$ cat src/rtl/cu_pkg.sv
// Shared opcodes, strobe encodings, FSM states and decoded control bundle for
// the cu_seq sequencer. The CU_LOOP_EN macro enables the hardware-loop opcodes.
package cu_pkg;

  localparam int unsigned OPC_W = 4;

  localparam logic [3:0] OPC_ADD    = 4'b0000;
  localparam logic [3:0] OPC_SUB    = 4'b0001;
  localparam logic [3:0] OPC_MUL    = 4'b0010;
  localparam logic [3:0] OPC_MEMW   = 4'b0011;
  localparam logic [3:0] OPC_MEMSEL = 4'b0100;
  localparam logic [3:0] OPC_SIG    = 4'b0101;
  localparam logic [3:0] OPC_RELU   = 4'b0110;
  localparam logic [3:0] OPC_DSIG   = 4'b0111;
  localparam logic [3:0] OPC_LOOP   = 4'b1000;
  localparam logic [3:0] OPC_DJNZ   = 4'b1001;
  localparam logic [3:0] OPC_HALT   = 4'b1110;
  localparam logic [3:0] OPC_NOP    = 4'b1111;

  localparam logic [1:0] OPSEL_ADD = 2'b00;
  localparam logic [1:0] OPSEL_SUB = 2'b01;
  localparam logic [1:0] OPSEL_MUL = 2'b10;

  localparam logic [1:0] DEST_NONE = 2'b00;
  localparam logic [1:0] DEST_SIG  = 2'b01;
  localparam logic [1:0] DEST_RELU = 2'b10;
  localparam logic [1:0] DEST_DSIG = 2'b11;

  typedef enum logic [1:0] {
    ST_IDLE  = 2'd0,
    ST_FETCH = 2'd1,
    ST_EXEC  = 2'd2,
    ST_WAIT  = 2'd3
  } state_t;

  typedef struct packed {
    logic       en_alu;
    logic [1:0] op_sel;
    logic       en_write_mem;
    logic       en_sel_mem;
    logic [1:0] dest_control;
    logic       is_alu;
    logic       is_halt;
    logic       illegal;
  } ctrl_t;

endpackage

$ cat src/rtl/cu_decode.sv
// Combinational opcode decoder: opcode -> control bundle. LOOP/DJNZ decode as
// illegal unless CU_LOOP_EN is defined.
module cu_decode
  import cu_pkg::*;
#(
  parameter int unsigned OP_WIDTH = 4
) (
  input  logic [OP_WIDTH-1:0] opcode,
  output ctrl_t               ctrl
);

  logic       hi_zero;
  logic [3:0] opc;

  // Any set bit above the 4-bit opcode space makes the instruction illegal.
  assign hi_zero = (opcode >> 4) == '0;
  assign opc     = opcode[3:0];

  always_comb begin
    ctrl = '0;
    if (!hi_zero) begin
      ctrl.illegal = 1'b1;
    end else begin
      case (opc)
        OPC_ADD: begin
          ctrl.en_alu = 1'b1;
          ctrl.is_alu = 1'b1;
          ctrl.op_sel = OPSEL_ADD;
        end
        OPC_SUB: begin
          ctrl.en_alu = 1'b1;
          ctrl.is_alu = 1'b1;
          ctrl.op_sel = OPSEL_SUB;
        end
        OPC_MUL: begin
          ctrl.en_alu = 1'b1;
          ctrl.is_alu = 1'b1;
          ctrl.op_sel = OPSEL_MUL;
        end
        OPC_MEMW:   ctrl.en_write_mem = 1'b1;
        OPC_MEMSEL: ctrl.en_sel_mem   = 1'b1;
        OPC_SIG:    ctrl.dest_control = DEST_SIG;
        OPC_RELU:   ctrl.dest_control = DEST_RELU;
        OPC_DSIG:   ctrl.dest_control = DEST_DSIG;
        OPC_LOOP, OPC_DJNZ: begin
`ifdef CU_LOOP_EN
          ctrl.illegal = 1'b0;
`else
          ctrl.illegal = 1'b1;
`endif
        end
        OPC_HALT: ctrl.is_halt = 1'b1;
        OPC_NOP:  ctrl.illegal = 1'b0;
        default:  ctrl.illegal = 1'b1;
      endcase
    end
  end

endmodule

$ cat src/rtl/cu_seq.sv
// Autoencoder sequencing control unit: fetch/decode/issue FSM with ALU done
// handshake, HALT, sticky illegal-opcode flag and optional CU_LOOP_EN loops.
module cu_seq
  import cu_pkg::*;
#(
  parameter int unsigned OP_WIDTH   = 4,
  parameter int unsigned PC_WIDTH   = 8,
  parameter int unsigned LOOP_WIDTH = 8
) (
  input  logic                         clk,
  input  logic                         rst_n,
  input  logic                         start,
  output logic [PC_WIDTH-1:0]          instr_addr,
  input  logic [OP_WIDTH+PC_WIDTH-1:0] instr_data,
  input  logic                         alu_done,
  output logic                         en_alu,
  output logic                         en_writeMem,
  output logic                         en_selMem,
  output logic [1:0]                   op_sel,
  output logic [1:0]                   dest_control,
  output logic                         busy,
  output logic                         done,
  output logic                         err
);

  state_t              state_q, state_d;
  logic [PC_WIDTH-1:0] pc_q, pc_d, pc_inc;
  logic [OP_WIDTH-1:0] opcode;
  ctrl_t               ctrl;

  logic       en_alu_d, en_wm_d, en_sm_d, busy_d, done_d, err_d;
  logic [1:0] op_sel_d, dest_d;

  assign opcode     = instr_data[OP_WIDTH+PC_WIDTH-1 -: OP_WIDTH];
  assign pc_inc     = pc_q + PC_WIDTH'(1);
  assign instr_addr = pc_q;

  cu_decode #(.OP_WIDTH(OP_WIDTH)) u_decode (
    .opcode (opcode),
    .ctrl   (ctrl)
  );

`ifdef CU_LOOP_EN
  logic [PC_WIDTH-1:0]   operand;
  logic [LOOP_WIDTH-1:0] loop_q, loop_d;
  assign operand = instr_data[PC_WIDTH-1:0];
`else
  logic unused_operand;
  assign unused_operand = ^instr_data[PC_WIDTH-1:0];
`endif

  // Next-state, next-pc and next-output logic.
  always_comb begin
    state_d  = state_q;
    pc_d     = pc_q;
    busy_d   = busy;
    err_d    = err;
    done_d   = 1'b0;
    en_alu_d = 1'b0;
    en_wm_d  = 1'b0;
    en_sm_d  = 1'b0;
    op_sel_d = OPSEL_ADD;
    dest_d   = DEST_NONE;
`ifdef CU_LOOP_EN
    loop_d   = loop_q;
`endif
    case (state_q)
      ST_IDLE: begin
        if (start) begin
          state_d = ST_FETCH;
          pc_d    = '0;
          err_d   = 1'b0;
          busy_d  = 1'b1;
`ifdef CU_LOOP_EN
          loop_d  = '0;
`endif
        end
      end
      ST_FETCH: state_d = ST_EXEC;
      ST_EXEC: begin
        en_alu_d = ctrl.en_alu;
        op_sel_d = ctrl.op_sel;
        en_wm_d  = ctrl.en_write_mem;
        en_sm_d  = ctrl.en_sel_mem;
        dest_d   = ctrl.dest_control;
        if (ctrl.illegal) err_d = 1'b1;
        if (ctrl.is_halt) begin
          state_d = ST_IDLE;
          busy_d  = 1'b0;
          done_d  = 1'b1;
        end else if (ctrl.is_alu) begin
          state_d = ST_WAIT;
        end else begin
          state_d = ST_FETCH;
          pc_d    = pc_inc;
`ifdef CU_LOOP_EN
          // DJNZ branches only while the decremented count stays nonzero.
          if (opcode == OP_WIDTH'(OPC_LOOP)) begin
            loop_d = LOOP_WIDTH'(operand);
          end else if (opcode == OP_WIDTH'(OPC_DJNZ) && loop_q != '0) begin
            loop_d = loop_q - LOOP_WIDTH'(1);
            if (loop_q != LOOP_WIDTH'(1)) pc_d = operand;
          end
`endif
        end
      end
      ST_WAIT: begin
        if (alu_done) begin
          state_d = ST_FETCH;
          pc_d    = pc_inc;
        end
      end
      default: state_d = ST_IDLE;
    endcase
  end

  // State, pc, loop counter and registered outputs.
  always_ff @(posedge clk or negedge rst_n) begin
    if (!rst_n) begin
      state_q      <= ST_IDLE;
      pc_q         <= '0;
      busy         <= 1'b0;
      done         <= 1'b0;
      err          <= 1'b0;
      en_alu       <= 1'b0;
      en_writeMem  <= 1'b0;
      en_selMem    <= 1'b0;
      op_sel       <= 2'b00;
      dest_control <= 2'b00;
`ifdef CU_LOOP_EN
      loop_q       <= '0;
`endif
    end else begin
      state_q      <= state_d;
      pc_q         <= pc_d;
      busy         <= busy_d;
      done         <= done_d;
      err          <= err_d;
      en_alu       <= en_alu_d;
      en_writeMem  <= en_wm_d;
      en_selMem    <= en_sm_d;
      op_sel       <= op_sel_d;
      dest_control <= dest_d;
`ifdef CU_LOOP_EN
      loop_q       <= loop_d;
`endif
    end
  end

endmodule
$ cat config.mk
export PLATFORM = ihp-sg13g2
export DESIGN_NAME = cu_seq
export DESIGN_NICKNAME = d
export VERILOG_FILES = /design/src/rtl/cu_pkg.sv /design/src/rtl/cu_decode.sv /design/src/rtl/cu_seq.sv
export SDC_FILE = /design/constraint.sdc
export NUM_CORES = 1
export LEC_CHECK = 0
export BUFFER_PORTS_ARGS = -buffer_cell sg13g2_buf_2
export CAP_MARGIN = 20
export CORE_AREA = 22 22 85 88
export DETAILED_ROUTE_END_ITERATION = 6
export DIE_AREA = 0 0 107 110
export HOLD_SLACK_MARGIN = 0.1
export PLACE_DENSITY = 0.73
export SLEW_MARGIN = 20
export SYNTH_ARGS = -nofsm -noshare
export SYNTH_HDL_FRONTEND = slang
export SYNTH_SLANG_ARGS = --single-unit
$ cat constraint.sdc
create_clock -name clk -period 0.9 [get_ports clk]
set_input_delay 0.09 -clock clk [delete_from_list [all_inputs] [get_ports clk]]
set_output_delay 0.09 -clock clk [all_outputs]
set_load 0.01 [all_outputs]
$ cat ihp-sg13g2_excerpts/config.mk
# Excerpt of ihp-sg13g2/config.mk
# The design's config.mk overrides what is set with ?=.
export DONT_USE_CELLS += \
sg13g2_lgcp_1 \
sg13g2_sighold \
sg13g2_slgcp_1 \
sg13g2_dfrbp_2
export MIN_ROUTING_LAYER    ?= Metal2
export MAX_ROUTING_LAYER    ?= Metal5
$ cat ihp-sg13g2_excerpts/tech.lef
# Excerpt of ihp-sg13g2/lef/sg13g2_tech.lef
LAYER Metal2
  TYPE ROUTING ;
  DIRECTION VERTICAL ;
  PITCH 0.48 ;
  WIDTH 0.20 ;
END Metal2
LAYER Metal3
  TYPE ROUTING ;
  DIRECTION HORIZONTAL ;
  PITCH 0.42 ;
  WIDTH 0.20 ;
END Metal3
LAYER Metal4
  TYPE ROUTING ;
  DIRECTION VERTICAL ;
  PITCH 0.48 ;
  WIDTH 0.20 ;
END Metal4
LAYER Metal5
  TYPE ROUTING ;
  DIRECTION HORIZONTAL ;
  PITCH 0.42 ;
  WIDTH 0.20 ;
END Metal5
# Excerpt of ihp-sg13g2/lef/sg13g2_stdcell.lef
SITE CoreSite
  CLASS CORE ;
  SIZE 0.48 BY 3.78 ;
END CoreSite
$ cat ihp-sg13g2_excerpts/setRC.tcl
# Excerpt of ihp-sg13g2/setRC.tcl
# Resistance in kohm and capacitance in pF, per um of wire. Final timing uses extracted values instead.
set_layer_rc -layer Metal2 -resistance 2.53519E-03 -capacitance 1.69121E-04
set_layer_rc -layer Metal3 -resistance 1.54329E-03 -capacitance 1.82832E-04
set_layer_rc -layer Metal4 -resistance 6.31424E-04 -capacitance 1.66454E-04
set_layer_rc -layer Metal5 -resistance 6.84051E-04 -capacitance 8.57431E-05
set_wire_rc -signal -resistance 2.07259E-03 -capacitance 1.73072E-04
set_wire_rc -clock -resistance 2.48603E-03 -capacitance 1.44812E-04
$ cat ihp-sg13g2_excerpts/cells.lib
/* An excerpt, not the whole library; the values are those that the flow read. It holds, for a
   selection of cell families, the type with the most total area after synthesis of the first run.
   It also covers part of the worst setup path after synthesis of the first run. Delay tables are
   given for some arcs of that path. Other cells, attributes and tables are omitted. */
/* ihp-sg13g2/lib/sg13g2_stdcell_typ_1p20V_25C.lib */
library (sg13g2_stdcell_typ_1p20V_25C) {
  delay_model : table_lookup;
  capacitive_load_unit (1,pf);
  leakage_power_unit : "1pW";
  time_unit : "1ns";
  voltage_unit : "1V";
  input_threshold_pct_fall : 50;
  input_threshold_pct_rise : 50;
  nom_temperature : 25;
  nom_voltage : 1.2;
  output_threshold_pct_fall : 50;
  output_threshold_pct_rise : 50;
  slew_lower_threshold_pct_fall : 20;
  slew_lower_threshold_pct_rise : 20;
  slew_upper_threshold_pct_fall : 80;
  slew_upper_threshold_pct_rise : 80;
  operating_conditions (sg13g2_stdcell_typ_1p20V_25C) {
    process : 1;
    temperature : 25;
    voltage : 1.2;
  }
  lu_table_template (TIMING_DELAY_7x7ds1) {
    variable_1 : input_net_transition;
    variable_2 : total_output_net_capacitance;
  }
  cell (sg13g2_a21oi_1) {
    area : 9.072;
    pin (Y) {
      direction : "output";
      function : "!((A1*A2)+B1)";
      timing () {
        related_pin : "A1";
        timing_sense : negative_unate;
        timing_type : combinational;
        cell_fall (TIMING_DELAY_7x7ds1) {
          index_1 ("0.0186, 0.0966, 0.174, 0.3294, 0.6408, 1.263, 2.5074");
          index_2 ("0.001, 0.0234, 0.039, 0.0648, 0.108, 0.18, 0.3");
          values ( \
            "0.0394872, 0.134277, 0.198303, 0.303911, 0.480465, 0.77393, 1.26324", \
            "0.0686326, 0.176287, 0.240891, 0.346468, 0.522885, 0.816986, 1.30587", \
            "0.0868663, 0.213236, 0.281434, 0.38842, 0.564757, 0.85844, 1.34795", \
            "0.112125, 0.271752, 0.351187, 0.467424, 0.647851, 0.941855, 1.43065", \
            "0.147382, 0.359059, 0.459309, 0.598676, 0.801644, 1.10879, 1.59943", \
            "0.194549, 0.483526, 0.615471, 0.796653, 1.04631, 1.40214, 1.92879", \
            "0.256659, 0.649864, 0.832757, 1.07519, 1.40579, 1.85542, 2.48437" \
          );
        }
      }
    }
    pin (A1) {
      direction : "input";
      capacitance : 0.00301392;
      rise_capacitance : 0.00298592;
      fall_capacitance : 0.00304192;
    }
    pin (A2) {
      direction : "input";
      capacitance : 0.00304949;
      rise_capacitance : 0.00309582;
      fall_capacitance : 0.00300316;
    }
    pin (B1) {
      direction : "input";
      capacitance : 0.00287829;
      rise_capacitance : 0.0029488;
      fall_capacitance : 0.00280779;
    }
  }
  cell (sg13g2_buf_8) {
    area : 23.5872;
    cell_leakage_power : 692.69;
    pin (X) {
      direction : "output";
      function : "A";
    }
    pin (A) {
      direction : "input";
      capacitance : 0.00856578;
      rise_capacitance : 0.00870885;
      fall_capacitance : 0.00842272;
    }
  }
  cell (sg13g2_dfrbpq_1) {
    area : 48.9888;
    cell_leakage_power : 510.516;
    pin (Q) {
      direction : "output";
      function : "IQ";
    }
    pin (CLK) {
      direction : "input";
      capacitance : 0.00276968;
      rise_capacitance : 0.00296935;
      fall_capacitance : 0.00253673;
    }
    pin (D) {
      direction : "input";
      capacitance : 0.00141962;
      rise_capacitance : 0.00140953;
      fall_capacitance : 0.00142972;
    }
    pin (RESET_B) {
      direction : "input";
      capacitance : 0.00508666;
      rise_capacitance : 0.00509659;
      fall_capacitance : 0.00507838;
    }
    ff (IQ,IQN) {
      clear : "RESET_B'";
      clocked_on : "CLK";
      next_state : "D";
    }
  }
  cell (sg13g2_nand2_1) {
    area : 7.2576;
    cell_leakage_power : 81.2456;
    pin (Y) {
      direction : "output";
      function : "!(A*B)";
      timing () {
        related_pin : "B";
        timing_sense : negative_unate;
        timing_type : combinational;
        cell_fall (TIMING_DELAY_7x7ds1) {
          index_1 ("0.0186, 0.0966, 0.174, 0.3294, 0.6408, 1.263, 2.5074");
          index_2 ("0.001, 0.0234, 0.039, 0.0648, 0.108, 0.18, 0.3");
          values ( \
            "0.0350609, 0.128175, 0.191859, 0.297118, 0.473446, 0.766725, 1.25585", \
            "0.0596944, 0.16506, 0.229528, 0.335047, 0.5114, 0.805367, 1.2942", \
            "0.0739712, 0.196359, 0.264002, 0.370969, 0.547623, 0.84148, 1.33094", \
            "0.0923331, 0.247586, 0.323694, 0.43819, 0.618674, 0.913244, 1.40263", \
            "0.116725, 0.327295, 0.421046, 0.55329, 0.750662, 1.05624, 1.54838", \
            "0.151386, 0.445147, 0.56843, 0.735453, 0.970356, 1.31214, 1.83084", \
            "0.202186, 0.606791, 0.781096, 1.00635, 1.30755, 1.72415, 2.31785" \
          );
        }
      }
    }
    pin (A) {
      direction : "input";
      capacitance : 0.00288593;
      rise_capacitance : 0.00292764;
      fall_capacitance : 0.00284422;
    }
    pin (B) {
      direction : "input";
      capacitance : 0.00297812;
      rise_capacitance : 0.00309603;
      fall_capacitance : 0.0028602;
    }
  }
  cell (sg13g2_nor4_1) {
    area : 10.8864;
    pin (Y) {
      direction : "output";
      function : "!(A+B+C+D)";
      timing () {
        related_pin : "C";
        timing_sense : negative_unate;
        timing_type : combinational;
        cell_rise (TIMING_DELAY_7x7ds1) {
          index_1 ("0.0186, 0.0966, 0.174, 0.3294, 0.6408, 1.263, 2.5074");
          index_2 ("0.001, 0.0234, 0.039, 0.0648, 0.108, 0.18, 0.3");
          values ( \
            "0.0976314, 0.364548, 0.54786, 0.850522, 1.35733, 2.20188, 3.60953", \
            "0.121566, 0.390387, 0.574334, 0.877756, 1.38513, 2.22972, 3.63807", \
            "0.138547, 0.414868, 0.598958, 0.902999, 1.41077, 2.25563, 3.66303", \
            "0.163263, 0.464243, 0.65016, 0.954189, 1.46602, 2.3075, 3.71508", \
            "0.196513, 0.553397, 0.750414, 1.06015, 1.56927, 2.41505, 3.82401", \
            "0.248166, 0.692321, 0.918785, 1.25439, 1.78005, 2.62844, 4.03674", \
            "0.331906, 0.897811, 1.17703, 1.5711, 2.1554, 3.04668, 4.46944" \
          );
        }
      }
    }
    pin (A) {
      direction : "input";
      capacitance : 0.00298675;
      rise_capacitance : 0.0029524;
      fall_capacitance : 0.00302109;
    }
    pin (B) {
      direction : "input";
      capacitance : 0.003003;
      rise_capacitance : 0.00299387;
      fall_capacitance : 0.00301212;
    }
    pin (C) {
      direction : "input";
      capacitance : 0.00297233;
      rise_capacitance : 0.00298617;
      fall_capacitance : 0.00295848;
    }
    pin (D) {
      direction : "input";
      capacitance : 0.00283259;
      rise_capacitance : 0.00292446;
      fall_capacitance : 0.00274073;
    }
  }
}
The excerpt's cells in the synthesized netlist of the first run
{"cell_type": "dfrbpq_1", "count": 20, "total_area_um2": 979.8}
{"cell_type": "nand2_1", "count": 8, "total_area_um2": 58.1}
{"cell_type": "buf_8", "count": 2, "total_area_um2": 47.2}
{"cell_type": "a21oi_1", "count": 4, "total_area_um2": 36.3}
{"cell_type": "nor4_1", "count": 2, "total_area_um2": 21.8}
{"cell_type": "types not in the excerpt (23)", "count": 53, "total_area_um2": 547.9}
{"cell_type": "all cells", "count": 89, "total_area_um2": 1691.0}

Worst setup path after synthesis of the first run, arc by arc
Ideal clock, no wire load.
{"block": "synth_path_start", "path_type": "reg-to-reg", "launch_clock_arrival_ns": 0.0000}
{"cell_type": "dfrbpq_1", "arc": "CLK to Q", "edge_in_out": "rise to rise", "input_transition_ns": 0.0000, "output_load_pF": 0.0277, "cell_delay_ns": 0.2245}
{"cell_type": "and4_1", "arc": "B to X", "edge_in_out": "rise to rise", "input_transition_ns": 0.1205, "output_load_pF": 0.0124, "cell_delay_ns": 0.2069}
{"cell_type": "nand2_1", "arc": "B to Y", "edge_in_out": "rise to fall", "input_transition_ns": 0.0754, "output_load_pF": 0.0030, "cell_delay_ns": 0.0619}
{"cell_type": "nor4_1", "arc": "C to Y", "edge_in_out": "fall to rise", "input_transition_ns": 0.0452, "output_load_pF": 0.0111, "cell_delay_ns": 0.2260}
{"cell_type": "a21o_1", "arc": "A2 to X", "edge_in_out": "rise to rise", "input_transition_ns": 0.2464, "output_load_pF": 0.0030, "cell_delay_ns": 0.1657}
{"cell_type": "a21oi_1", "arc": "A1 to Y", "edge_in_out": "rise to fall", "input_transition_ns": 0.0328, "output_load_pF": 0.0014, "cell_delay_ns": 0.0466}
{"block": "synth_path_end", "arrival_time_ns": 0.9316, "required_ns": 0.7731, "slack_ns": -0.1584}

==> impl_metrics.yaml, run 1 <==
place:
  place_area_sq_um: 2108
  dp.final_hpwl_um: 2594
  place_congestion: 0.4782
  port-buffer-count: 25
  dp.cells: 141
logic_synthesis:
  yosys_register_bits: 20
  post_synth_instance_area_sq_um: 1691
  syn_avg_cell_area_sq_um: 19.00
  primary_flip_flop_cell_chosen_by_synthesis_mapping: "sg13g2_dfrbpq_1"
  yosys_warnings: 1
  synth-seq-area-share: 0.5794
  syn-num-nets: 105
  synth.lib_cells_used.distinct: 28
  synthesis.instances: 89
sta:
  timing_worst_slew_pin_value_ns: 0.1832
  period_needed_ns: 1.014
  fanout_violations: 0
  min_period_over_period: 1.127
  report.final.slew_viol_count: 0
  setup_viol_count_final: 9
  highest_attainable_clock_frequency_mhz: 986.0
  hold_violations: 0
  timing.slew.headroom: 0.9269
  pnr_worst_setup_slack_ns: -0.1142
  worst_clock_skew_ns: 0.007595
  rsz0062_at_grt: "true"
  finalHoldWorstSlack_ns: 0.1374
routing:
  via_count: 822
  drc_errors: 0
  drt_first_iter_violations: 23
  ant_nets: 0
  totalWireLength_um: 3261
  route.detailed.wl_per_inst_um: 20.13
  detailed_router_iteration_count_before_antenna_repair: 4
  vias_per_cell: 5.074
setup_path:
  worst_r2r_endpoint: "instr_addr[5]"
  rr_worst_depth: 8
  crit_required_ns: 0.98
  crit_family: "buffers and inverters"
  slowest_delay_ns: 0.21
  timing.critical_path.mode_cell: "sg13g2_buf_1"
  cp_cell_sequence: "buf_1, nand2b_1, a22oi_1, buf_2, nor4_2, buf_1, xnor2_1, nor2_1"
  cp-end-kind: "flop"
  crit_path_top_delay_cell: "sg13g2_dfrbpq_2"
  worst-setup-path-type: "flop to flop"
  cp.arrival_ns: 1.10
  timing.reg2reg.setup_slack_ns: -0.11
  crit_path_max_fanout: 4
  critical_path.reg2reg.startpoint: "state_q[0]"
  crit_path_start_kind: "flop"
  cp.buffers_inverters: 3
grt:
  pin_count_of_the_biggest_net_entering_global_routing: 9
  grt_use_total: 0.04232
  antenna_found_initial: 0
  grt_pass1_wl_um: 5392
  grt_pass1_vias: 867
  globalRoute.totalOverflow: 0
cells_and_area:
  layout-drive-gt1-share: 0.3457
  finish.cell_count_without_fillers: 162
  antenna_cells: 0
  area.growth.synth_to_final_pct: 37.88
  design_area_sq_um: 2332
  num-nets-final: 177
status:
  failing_checks: "setup timing"
  run_status: "complete, but fails checks"
floorplanning:
  initial_util: 0.4185
  rows: 17
  floorplan.io_pins: 34
  floorplan.die_area_sq_um: 11770
  well_tap_count: 0
  die_y_um: 110
  coreArea_sq_um: 4041
  fp.dieW_um: 107
worst_hold_path:
  worstHoldPathCells: 3
  timing.hold.worst.start: "instr_data[10]"
  whs_endpoint: "en_alu"
  min_path_type: "input port to flop"
clock_network:
  cts.reportedPaths.clkPinSlew_ns: 0.06
  cts.htree.levels: 2
  cts.sinks: 20
  cts_tree: "done"
  cts-root-buf: "sg13g2_buf_2"
  cts_max_path_buffers: 2
  cts-buffers-inserted: 5
  worstSkewPairLatency_ns: 0.20
power:
  pwr_density_cell_nw_per_um2: 1149
  power.static_leakage_nw: 118.2
  irDropWorstVdd_mv: 8.008
  design_power_total_mw: 2.679
run:
  timing.max_cap.violations: 0
[Yosys cell counts (all sizes together), types with 3 or more instances]
cell | number | area (sq um)
and2 | 3 | 27.22
or3 | 4 | 54.43
nand2b | 6 | 59.88
nor3 | 4 | 43.55
o21ai | 5 | 45.36
nor4 | 3 | 43.55
inv | 7 | 38.10
dfrbpq | 20 | 979.8
nor2 | 3 | 21.77
nand3 | 5 | 45.36
a21o | 3 | 38.10
a21oi | 4 | 36.29
nand2 | 8 | 58.06
[cell families (layout without fill, tap and decap cells)]
| kind of cell | after synthesis | after routing | synth area share |
|---|---|---|---|
| AO/OA/AOI/OAI | 13 | 13 | 0.07723 |
| XOR/XNOR | 1 | 1 | 0.008584 |
| buffers and inverters | 9 | 82 | 0.05043 |
| flip-flops | 20 | 20 | 0.5794 |
| multiplexers | 1 | 1 | 0.01180 |
| AND/OR/NAND/NOR | 45 | 45 | 0.2725 |
[layout make-up]
| class | count | area (sq um) |
|---|---|---|
| fillers | 232 | 1709 |
| repair buffers | 67 | 591.5 |
| multi-input cells | 60 | 644.1 |
| inverters | 7 | 38.10 |
| flip-flops and latches | 20 | 990.7 |
| clock buffers | 8 | 67.13 |
[state kept, by name, indices dropped and copies added, names as in the netlist]
name          flops
busy              1
dest_control      2
done              1
en_alu            1
en_selMem         1
en_writeMem       1
err               1
instr_addr        8
op_sel            2
state_q           2
[cell usage in the layout, fill, tap and decap left out, types with 3 or more instances in the layout]
master	instances
sg13g2_a21oi_1	4
sg13g2_nand2_1	7
sg13g2_nor3_1	3
sg13g2_dlygate4sd3_1	3
sg13g2_buf_1	32
sg13g2_a21o_1	3
sg13g2_and2_1	3
sg13g2_inv_1	7
sg13g2_o21ai_1	5
sg13g2_nand3_1	5
sg13g2_dfrbpq_1	14
sg13g2_buf_2	39
sg13g2_dfrbpq_2	6
sg13g2_nand2b_1	5
[worst reg2reg max path, delay by kind of cell (launching register included)]
kind	cells	stage delay, ns
compound gates	1	0.07
xor+xnor	1	0.09
flops	1	0.21
buf+inv	3	0.28
simple gates	3	0.26
[per-layer routing]
metal / wire (um) / track usage
Metal5: 0 / 0
Metal4: 59 / 0
Metal3: 1414 / 0.06369
Metal2: 1786 / 0.1107
[power breakdown]
group          switching (mW)  internal, mW  total [mW]
Clock                   0.187         0.147       0.334
Sequential             0.0625          1.47        1.53
Combinational           0.384         0.432       0.816
Total                   0.633          2.05        2.68
[timing repair]
action	4_1_cts	5_1_grt
pin swaps	13	3
hold buffers	3	0
setup buffers	11	1
gates resized for setup	6	4
endpoints found under the setup margin	8	10
endpoints found under the hold margin	5	0
[worst max-delay path by stage]
stage,slack [ns],startpoint,cells past startpoint,end
floorplan,-0.13,state_q[1],6,instr_addr[0]
global placement,-0.1,state_q[0],6,instr_addr[2]
detailed placement,-0.13,state_q[0],6,instr_addr[6]
CTS,-0.13,state_q[0],7,instr_addr[6]
global route,-0.20,state_q[0],8,instr_addr[5]
finish,-0.11,state_q[0],8,instr_addr[5]
[per-stage QoR]
step / util / TNS, ns / setup WS, ns
2_1_floorplan: - / -0.6186 / -0.1299
3_3_place_gp: 0.5218 / -0.5145 / -0.09987
3_5_place_dp: 0.5218 / -0.7065 / -0.1267
4_1_cts: 0.5766 / -0.8726 / -0.1252
5_1_grt: 0.5770 / -1.594 / -0.1958
6_report: 0.5770 / -0.8254 / -0.1142
Note: power is estimated with default switching activity, not from simulation.
==> inputs of run 2 (changes only) <==
--- a/config.mk
+++ b/config.mk
@@ -11,7 +11,8 @@
 export DETAILED_ROUTE_END_ITERATION = 6
 export DIE_AREA = 0 0 107 110
 export HOLD_SLACK_MARGIN = 0.1
-export PLACE_DENSITY = 0.73
+export PLACE_DENSITY = 0.71
+export SETUP_SLACK_MARGIN = 0.15
 export SLEW_MARGIN = 20
 export SYNTH_ARGS = -nofsm -noshare
 export SYNTH_HDL_FRONTEND = slang
==> constraint.sdc (replaced) <==
create_clock -name clk -period 1.1 [get_ports clk]
set_input_delay 0.11 -clock clk [delete_from_list [all_inputs] [get_ports clk]]
set_output_delay 0.11 -clock clk [all_outputs]
set_load 0.01 [all_outputs]
==> impl_metrics.yaml, run 2 (synthesized netlist as in run 1, its figures left out) <==
floorplanning:
  floorplan.die_area_sq_um: 11770
  well_tap_count: 0
  floorplan.io_pins: 34
  die_y_um: 110
  rows: 17
  coreArea_sq_um: 4041
  initial_util: 0.4185
  fp.dieW_um: 107
grt:
  pin_count_of_the_biggest_net_entering_global_routing: 9
  grt_use_total: 0.04133
  grt_pass1_wl_um: 5083
  grt_pass1_vias: 828
  antenna_found_initial: 0
  globalRoute.totalOverflow: 0
cells_and_area:
  layout-drive-gt1-share: 0.3133
  antenna_cells: 0
  num-nets-final: 168
  layout.cells.most_common_list: "34 x sg13g2_buf_2, 26 x sg13g2_buf_1, 17 x sg13g2_dfrbpq_1"
  area.growth.synth_to_final_pct: 30.90
  most_common_library_cell_in_the_layout_ignoring_fill_and_taps: "sg13g2_buf_2"
  largest_register_ff_count: 8
  fillers: 245
sta:
  min_period_over_period: 0.9465
  finalHoldWorstSlack_ns: 0.1129
  rsz0062_at_grt: "true"
  timing_worst_slew_pin_value_ns: 0.2337
  fanout_violations: 0
  worst_clock_skew_ns: 0.006742
  pnr_worst_setup_slack_ns: 0.05887
  period_needed_ns: 1.041
  highest_attainable_clock_frequency_mhz: 960.5
  report.final.slew_viol_count: 0
  timing.slew.headroom: 0.9068
  setup_viol_count_final: 0
  finalSetupTns_ns: 0
  hold_violations: 0
setup_path:
  timing.reg2reg.setup_slack_ns: 0.06
  worst-setup-path-type: "flop to flop"
  critical_path.reg2reg.startpoint: "state_q[0]"
  rr_worst_depth: 7
  cp-end-kind: "flop"
  crit_required_ns: 1.17
  cp.arrival_ns: 1.11
  worst_r2r_endpoint: "instr_addr[6]"
  crit_path_start_kind: "flop"
  crit_path_max_fanout: 4
clock_network:
  cts-buffers-inserted: 5
  cts.htree.levels: 2
  cts_max_path_buffers: 2
  cts.sinks: 20
  cts-root-buf: "sg13g2_buf_2"
  worstSkewPairLatency_ns: 0.19
  cts_tree: "done"
  cts.reportedPaths.clkPinSlew_ns: 0.06
routing:
  vias_per_cell: 5.267
  detailed_router_iteration_count_before_antenna_repair: 4
  drc_errors: 0
  ant_nets: 0
  totalWireLength_um: 3339
  route.detailed.wl_per_inst_um: 22.26
  drt_first_iter_violations: 43
  via_count: 790
power:
  pwr_density_cell_nw_per_um2: 957.6
  power.static_leakage_nw: 121.8
  irDropWorstVdd_mv: 7.170
place:
  port-buffer-count: 25
  place_congestion: 0.4826
  worst_slack_after_detailed_placement_ns: 0.02958
  dp.final_hpwl_um: 2413
worst_hold_path:
  timing.hold.worst.start: "start"
  worstHoldPathCells: 3
  min_path_type: "input port to flop"
  whs_endpoint: "state_q[0]"
run:
  timing.max_cap.violations: 0
status:
  run_status: "finished clean"
## run 2: cell types whose count changed in the layout (fill, tap and decap cells not counted), moves of 3 or more
| cell | before | now |
|---|---|---|
| sg13g2_dfrbpq_2 | 6 | 3 |
| sg13g2_dfrbpq_1 | 14 | 17 |
| sg13g2_buf_2 | 39 | 34 |
| sg13g2_buf_1 | 32 | 26 |
## run 2: per-stage QoR
step	util	total power, mW	cell area, sq um	std cells
floorplan	-	1.635	1702	89
CTS	0.5411	2.103	2186	147
global placement	0.4859	1.763	1963	123
detailed placement	0.4859	1.790	1963	123
finish	0.5478	2.120	2214	150
global route	0.5478	2.240	2214	150
## run 2: layout make-up
class,count,area [sq um],share of cell area
multi-input combinational,60,642.3,0.2902
clock buffer,5,45.36,0.02049
sequential,20,985.2,0.4451
timing repair buffer,58,500.8,0.2262
inverter,7,39.92,0.01803
## run 2: worst max-delay path, cell delays in order (launching register included)
cell,delay [ns]
sg13g2_dfrbpq_2,0.21
sg13g2_nand3b_1,0.09
sg13g2_nor3_2,0.05
sg13g2_buf_1,0.07
sg13g2_buf_2,0.08
sg13g2_nor4_2,0.20
sg13g2_a21o_1,0.15
sg13g2_a21oi_1,0.06
## run 2: metal layers
metal,vias to the layer above,global-route usage,wire length (um)
Metal1,449,-,-
Metal2,331,0.1070,1913
Metal3,10,0.06306,1393
Metal4,0,0,33
Metal5,-,0,0
## run 2: report_power, final
group	internal, mW	total, mW	switching (mW)
Sequential	1.19	1.25	0.0548
Combinational	0.316	0.640	0.323
Clock	0.0902	0.232	0.142
## run 2: worst max-delay path by stage
stage          startpoint       endpoint  slack, ns  depth (start not counted)
5_1_grt        state_q[0]  instr_addr[6]       0.02                          7
6_report       state_q[0]  instr_addr[6]       0.06                          7
2_1_floorplan  state_q[1]  instr_addr[0]       0.07                          6
3_5_place_dp   state_q[1]  instr_addr[7]       0.03                          6
3_3_place_gp   state_q[1]  instr_addr[7]       0.06                          6
4_1_cts        state_q[0]  instr_addr[7]       0.09                          6
## run 2: repair_timing
action	in CTS	in global routing
pin swaps	9	8
setup buffers	16	3
endpoints found under the hold margin	4	0
cloned	0	0
hold buffers	3	0
setup endpoints to repair	8	9
gates resized for setup	5	3
==> inputs of run 3 (changes only) <==
--- a/config.mk
+++ b/config.mk
@@ -12,7 +12,7 @@
 export DIE_AREA = 0 0 107 110
 export HOLD_SLACK_MARGIN = 0.1
 export PLACE_DENSITY = 0.71
-export SETUP_SLACK_MARGIN = 0.15
+export SETUP_SLACK_MARGIN = 0.1
 export SLEW_MARGIN = 20
 export SYNTH_ARGS = -nofsm -noshare
 export SYNTH_HDL_FRONTEND = slang
==> impl_metrics.yaml, run 3 (synthesized netlist as in run 1, its figures left out) <==
status:
  run_status: "finished clean"
routing:
  ant_nets: 0
  drt_first_iter_violations: 57
  drc_errors: 0
  metal3RoutedLength_um: 1417
  routed-wl-metal4_um: 50
  detailed_router_iteration_count_before_antenna_repair: 4
  wl_metal2_um: 1722
  totalWireLength_um: 3190
  via_count: 775
  vias_per_cell: 5.616
  route.detailed.wl_per_inst_um: 23.12
setup_path:
  worst-setup-path-type: "flop to flop"
  crit_path_start_kind: "flop"
  critical_path.reg2reg.startpoint: "state_q[0]"
  cp.arrival_ns: 1.07
  cp-end-kind: "flop"
  crit_required_ns: 1.16
  timing.reg2reg.setup_slack_ns: 0.09
  rr_worst_depth: 5
  crit_path_max_fanout: 8
  worst_r2r_endpoint: "instr_addr[7]"
floorplanning:
  initial_util: 0.4185
  well_tap_count: 0
  die_y_um: 110
  rows: 17
  floorplan.io_pins: 34
  fp.dieW_um: 107
  coreArea_sq_um: 4041
  floorplan.die_area_sq_um: 11770
cells_and_area:
  area.growth.synth_to_final_pct: 26.29
  multi_input_logic_area_sq_um: 647.7
  largest_register_ff_count: 8
  seq_area_sq_um: 985.2
  layout.cells.most_common_list: "32 x sg13g2_buf_2, 17 x sg13g2_dfrbpq_1, 16 x sg13g2_buf_1"
  most_common_library_cell_in_the_layout_ignoring_fill_and_taps: "sg13g2_buf_2"
  antenna_cells: 0
  fillers: 239
  finish.cell_count_without_fillers: 138
  num-nets-final: 156
  layout-drive-gt1-share: 0.3478
sta:
  fanout_violations: 0
  hold_violations: 0
  highest_attainable_clock_frequency_mhz: 993.7
  timing_worst_slew_pin_value_ns: 0.2117
  finalHoldWorstSlack_ns: 0.1123
  min_period_over_period: 0.9148
  rsz0062_at_grt: "true"
  period_needed_ns: 1.006
  setup_viol_count_final: 0
  timing.slew.headroom: 0.9156
  finalSetupTns_ns: 0
  worst_clock_skew_ns: 0.007037
  report.final.slew_viol_count: 0
power:
  power.static_leakage_nw: 127.9
  pwr_density_cell_nw_per_um2: 976.3
  irDropWorstVdd_mv: 4.515
grt:
  grt_pass1_vias: 806
  grt_use_total: 0.03981
  antenna_found_initial: 0
  globalRoute.totalOverflow: 0
  pin_count_of_the_biggest_net_entering_global_routing: 9
  grt_pass1_wl_um: 5011
run:
  timing.max_cap.violations: 0
place:
  place_congestion: 0.4873
  dp.cells: 123
  port-buffer-count: 25
  dp.final_hpwl_um: 2403
clock_network:
  cts_tree: "done"
  cts-root-buf: "sg13g2_buf_2"
  worstSkewPairLatency_ns: 0.19
  cts_max_path_buffers: 2
  cts.htree.levels: 2
  cts-buffers-inserted: 5
  cts.reportedPaths.clkPinSlew_ns: 0.06
  cts.sinks: 20
worst_hold_path:
  whs_endpoint: "dest_control[0]"
  min_path_type: "input port to flop"
  worstHoldPathCells: 2
  timing.hold.worst.start: "instr_data[8]"
[run 3: cell count changes in the layout (fill, tap and decap cells not counted)]
cell	previous run	this run
sg13g2_buf_1	26	16
sg13g2_a21oi_1	3	4
sg13g2_buf_8	0	1
sg13g2_a21oi_2	1	0
sg13g2_dlygate4sd3_1	3	2
sg13g2_nand2_1	8	5
sg13g2_nand2_2	0	3
sg13g2_buf_2	34	32
[run 3: per-layer routing]
| metal | GRT usage | part of all wire | up-vias |
|---|---|---|---|
| Metal1 | - | - | 423 |
| Metal4 | 0 | 0.016 | 0 |
| Metal5 | 0 | 0 | - |
| Metal2 | 0.1013 | 0.54 | 340 |
| Metal3 | 0.06210 | 0.44 | 12 |
[run 3: area by class of cell]
type / instances / area share
Clock buffer: 5 / 0.02124
Timing Repair Buffer: 46 / 0.1954
Multi-Input combinational cell: 60 / 0.3033
Sequential cell: 20 / 0.4613
Inverter: 7 / 0.01869
[run 3: through the flow]
stage                     power, mW    util  cell area, sq um  setup WS, ns
after global placement        1.756  0.4854              1961       0.02751
after global routing          2.201  0.5285              2136       0.03729
after floorplan               1.635       -              1702       0.06990
after CTS                     2.073  0.5191              2097       0.09223
final                         2.085  0.5285              2136       0.09369
after detailed placement      1.783  0.4854              1961       0.01507
[run 3: critical path: stages (launching register included)]
cell and delay [ns]:
sg13g2_dfrbpq_2 0.21, sg13g2_nand3b_1 0.10, sg13g2_nor3_2 0.05, sg13g2_or3_2 0.26, sg13g2_or3_2 0.19, sg13g2_a21oi_1 0.08
[run 3: worst max-delay path by stage]
stage,end,start,slack (ns)
2_1_floorplan,instr_addr[0],state_q[1],0.07
3_3_place_gp,instr_addr[1],state_q[1],0.03
3_5_place_dp,instr_addr[2],state_q[1],0.02
4_1_cts,instr_addr[7],state_q[0],0.09
5_1_grt,instr_addr[1],state_q[0],0.04
6_report,instr_addr[7],state_q[0],0.09
[run 3: repair_timing]
action,CTS,global route
endpoints found under the setup margin,8,8
gates resized for setup,4,6
hold buffers,2,0
setup buffers,5,3
pin swaps,7,7
endpoints found under the hold margin,3,0
[run 3: power by group]
part	switching (mW)	total [mW]	internal (mW)
sequential	0.0553	1.25	1.19
combinational	0.306	0.603	0.297
clock	0.143	0.233	0.0903
total	0.504	2.08	1.58
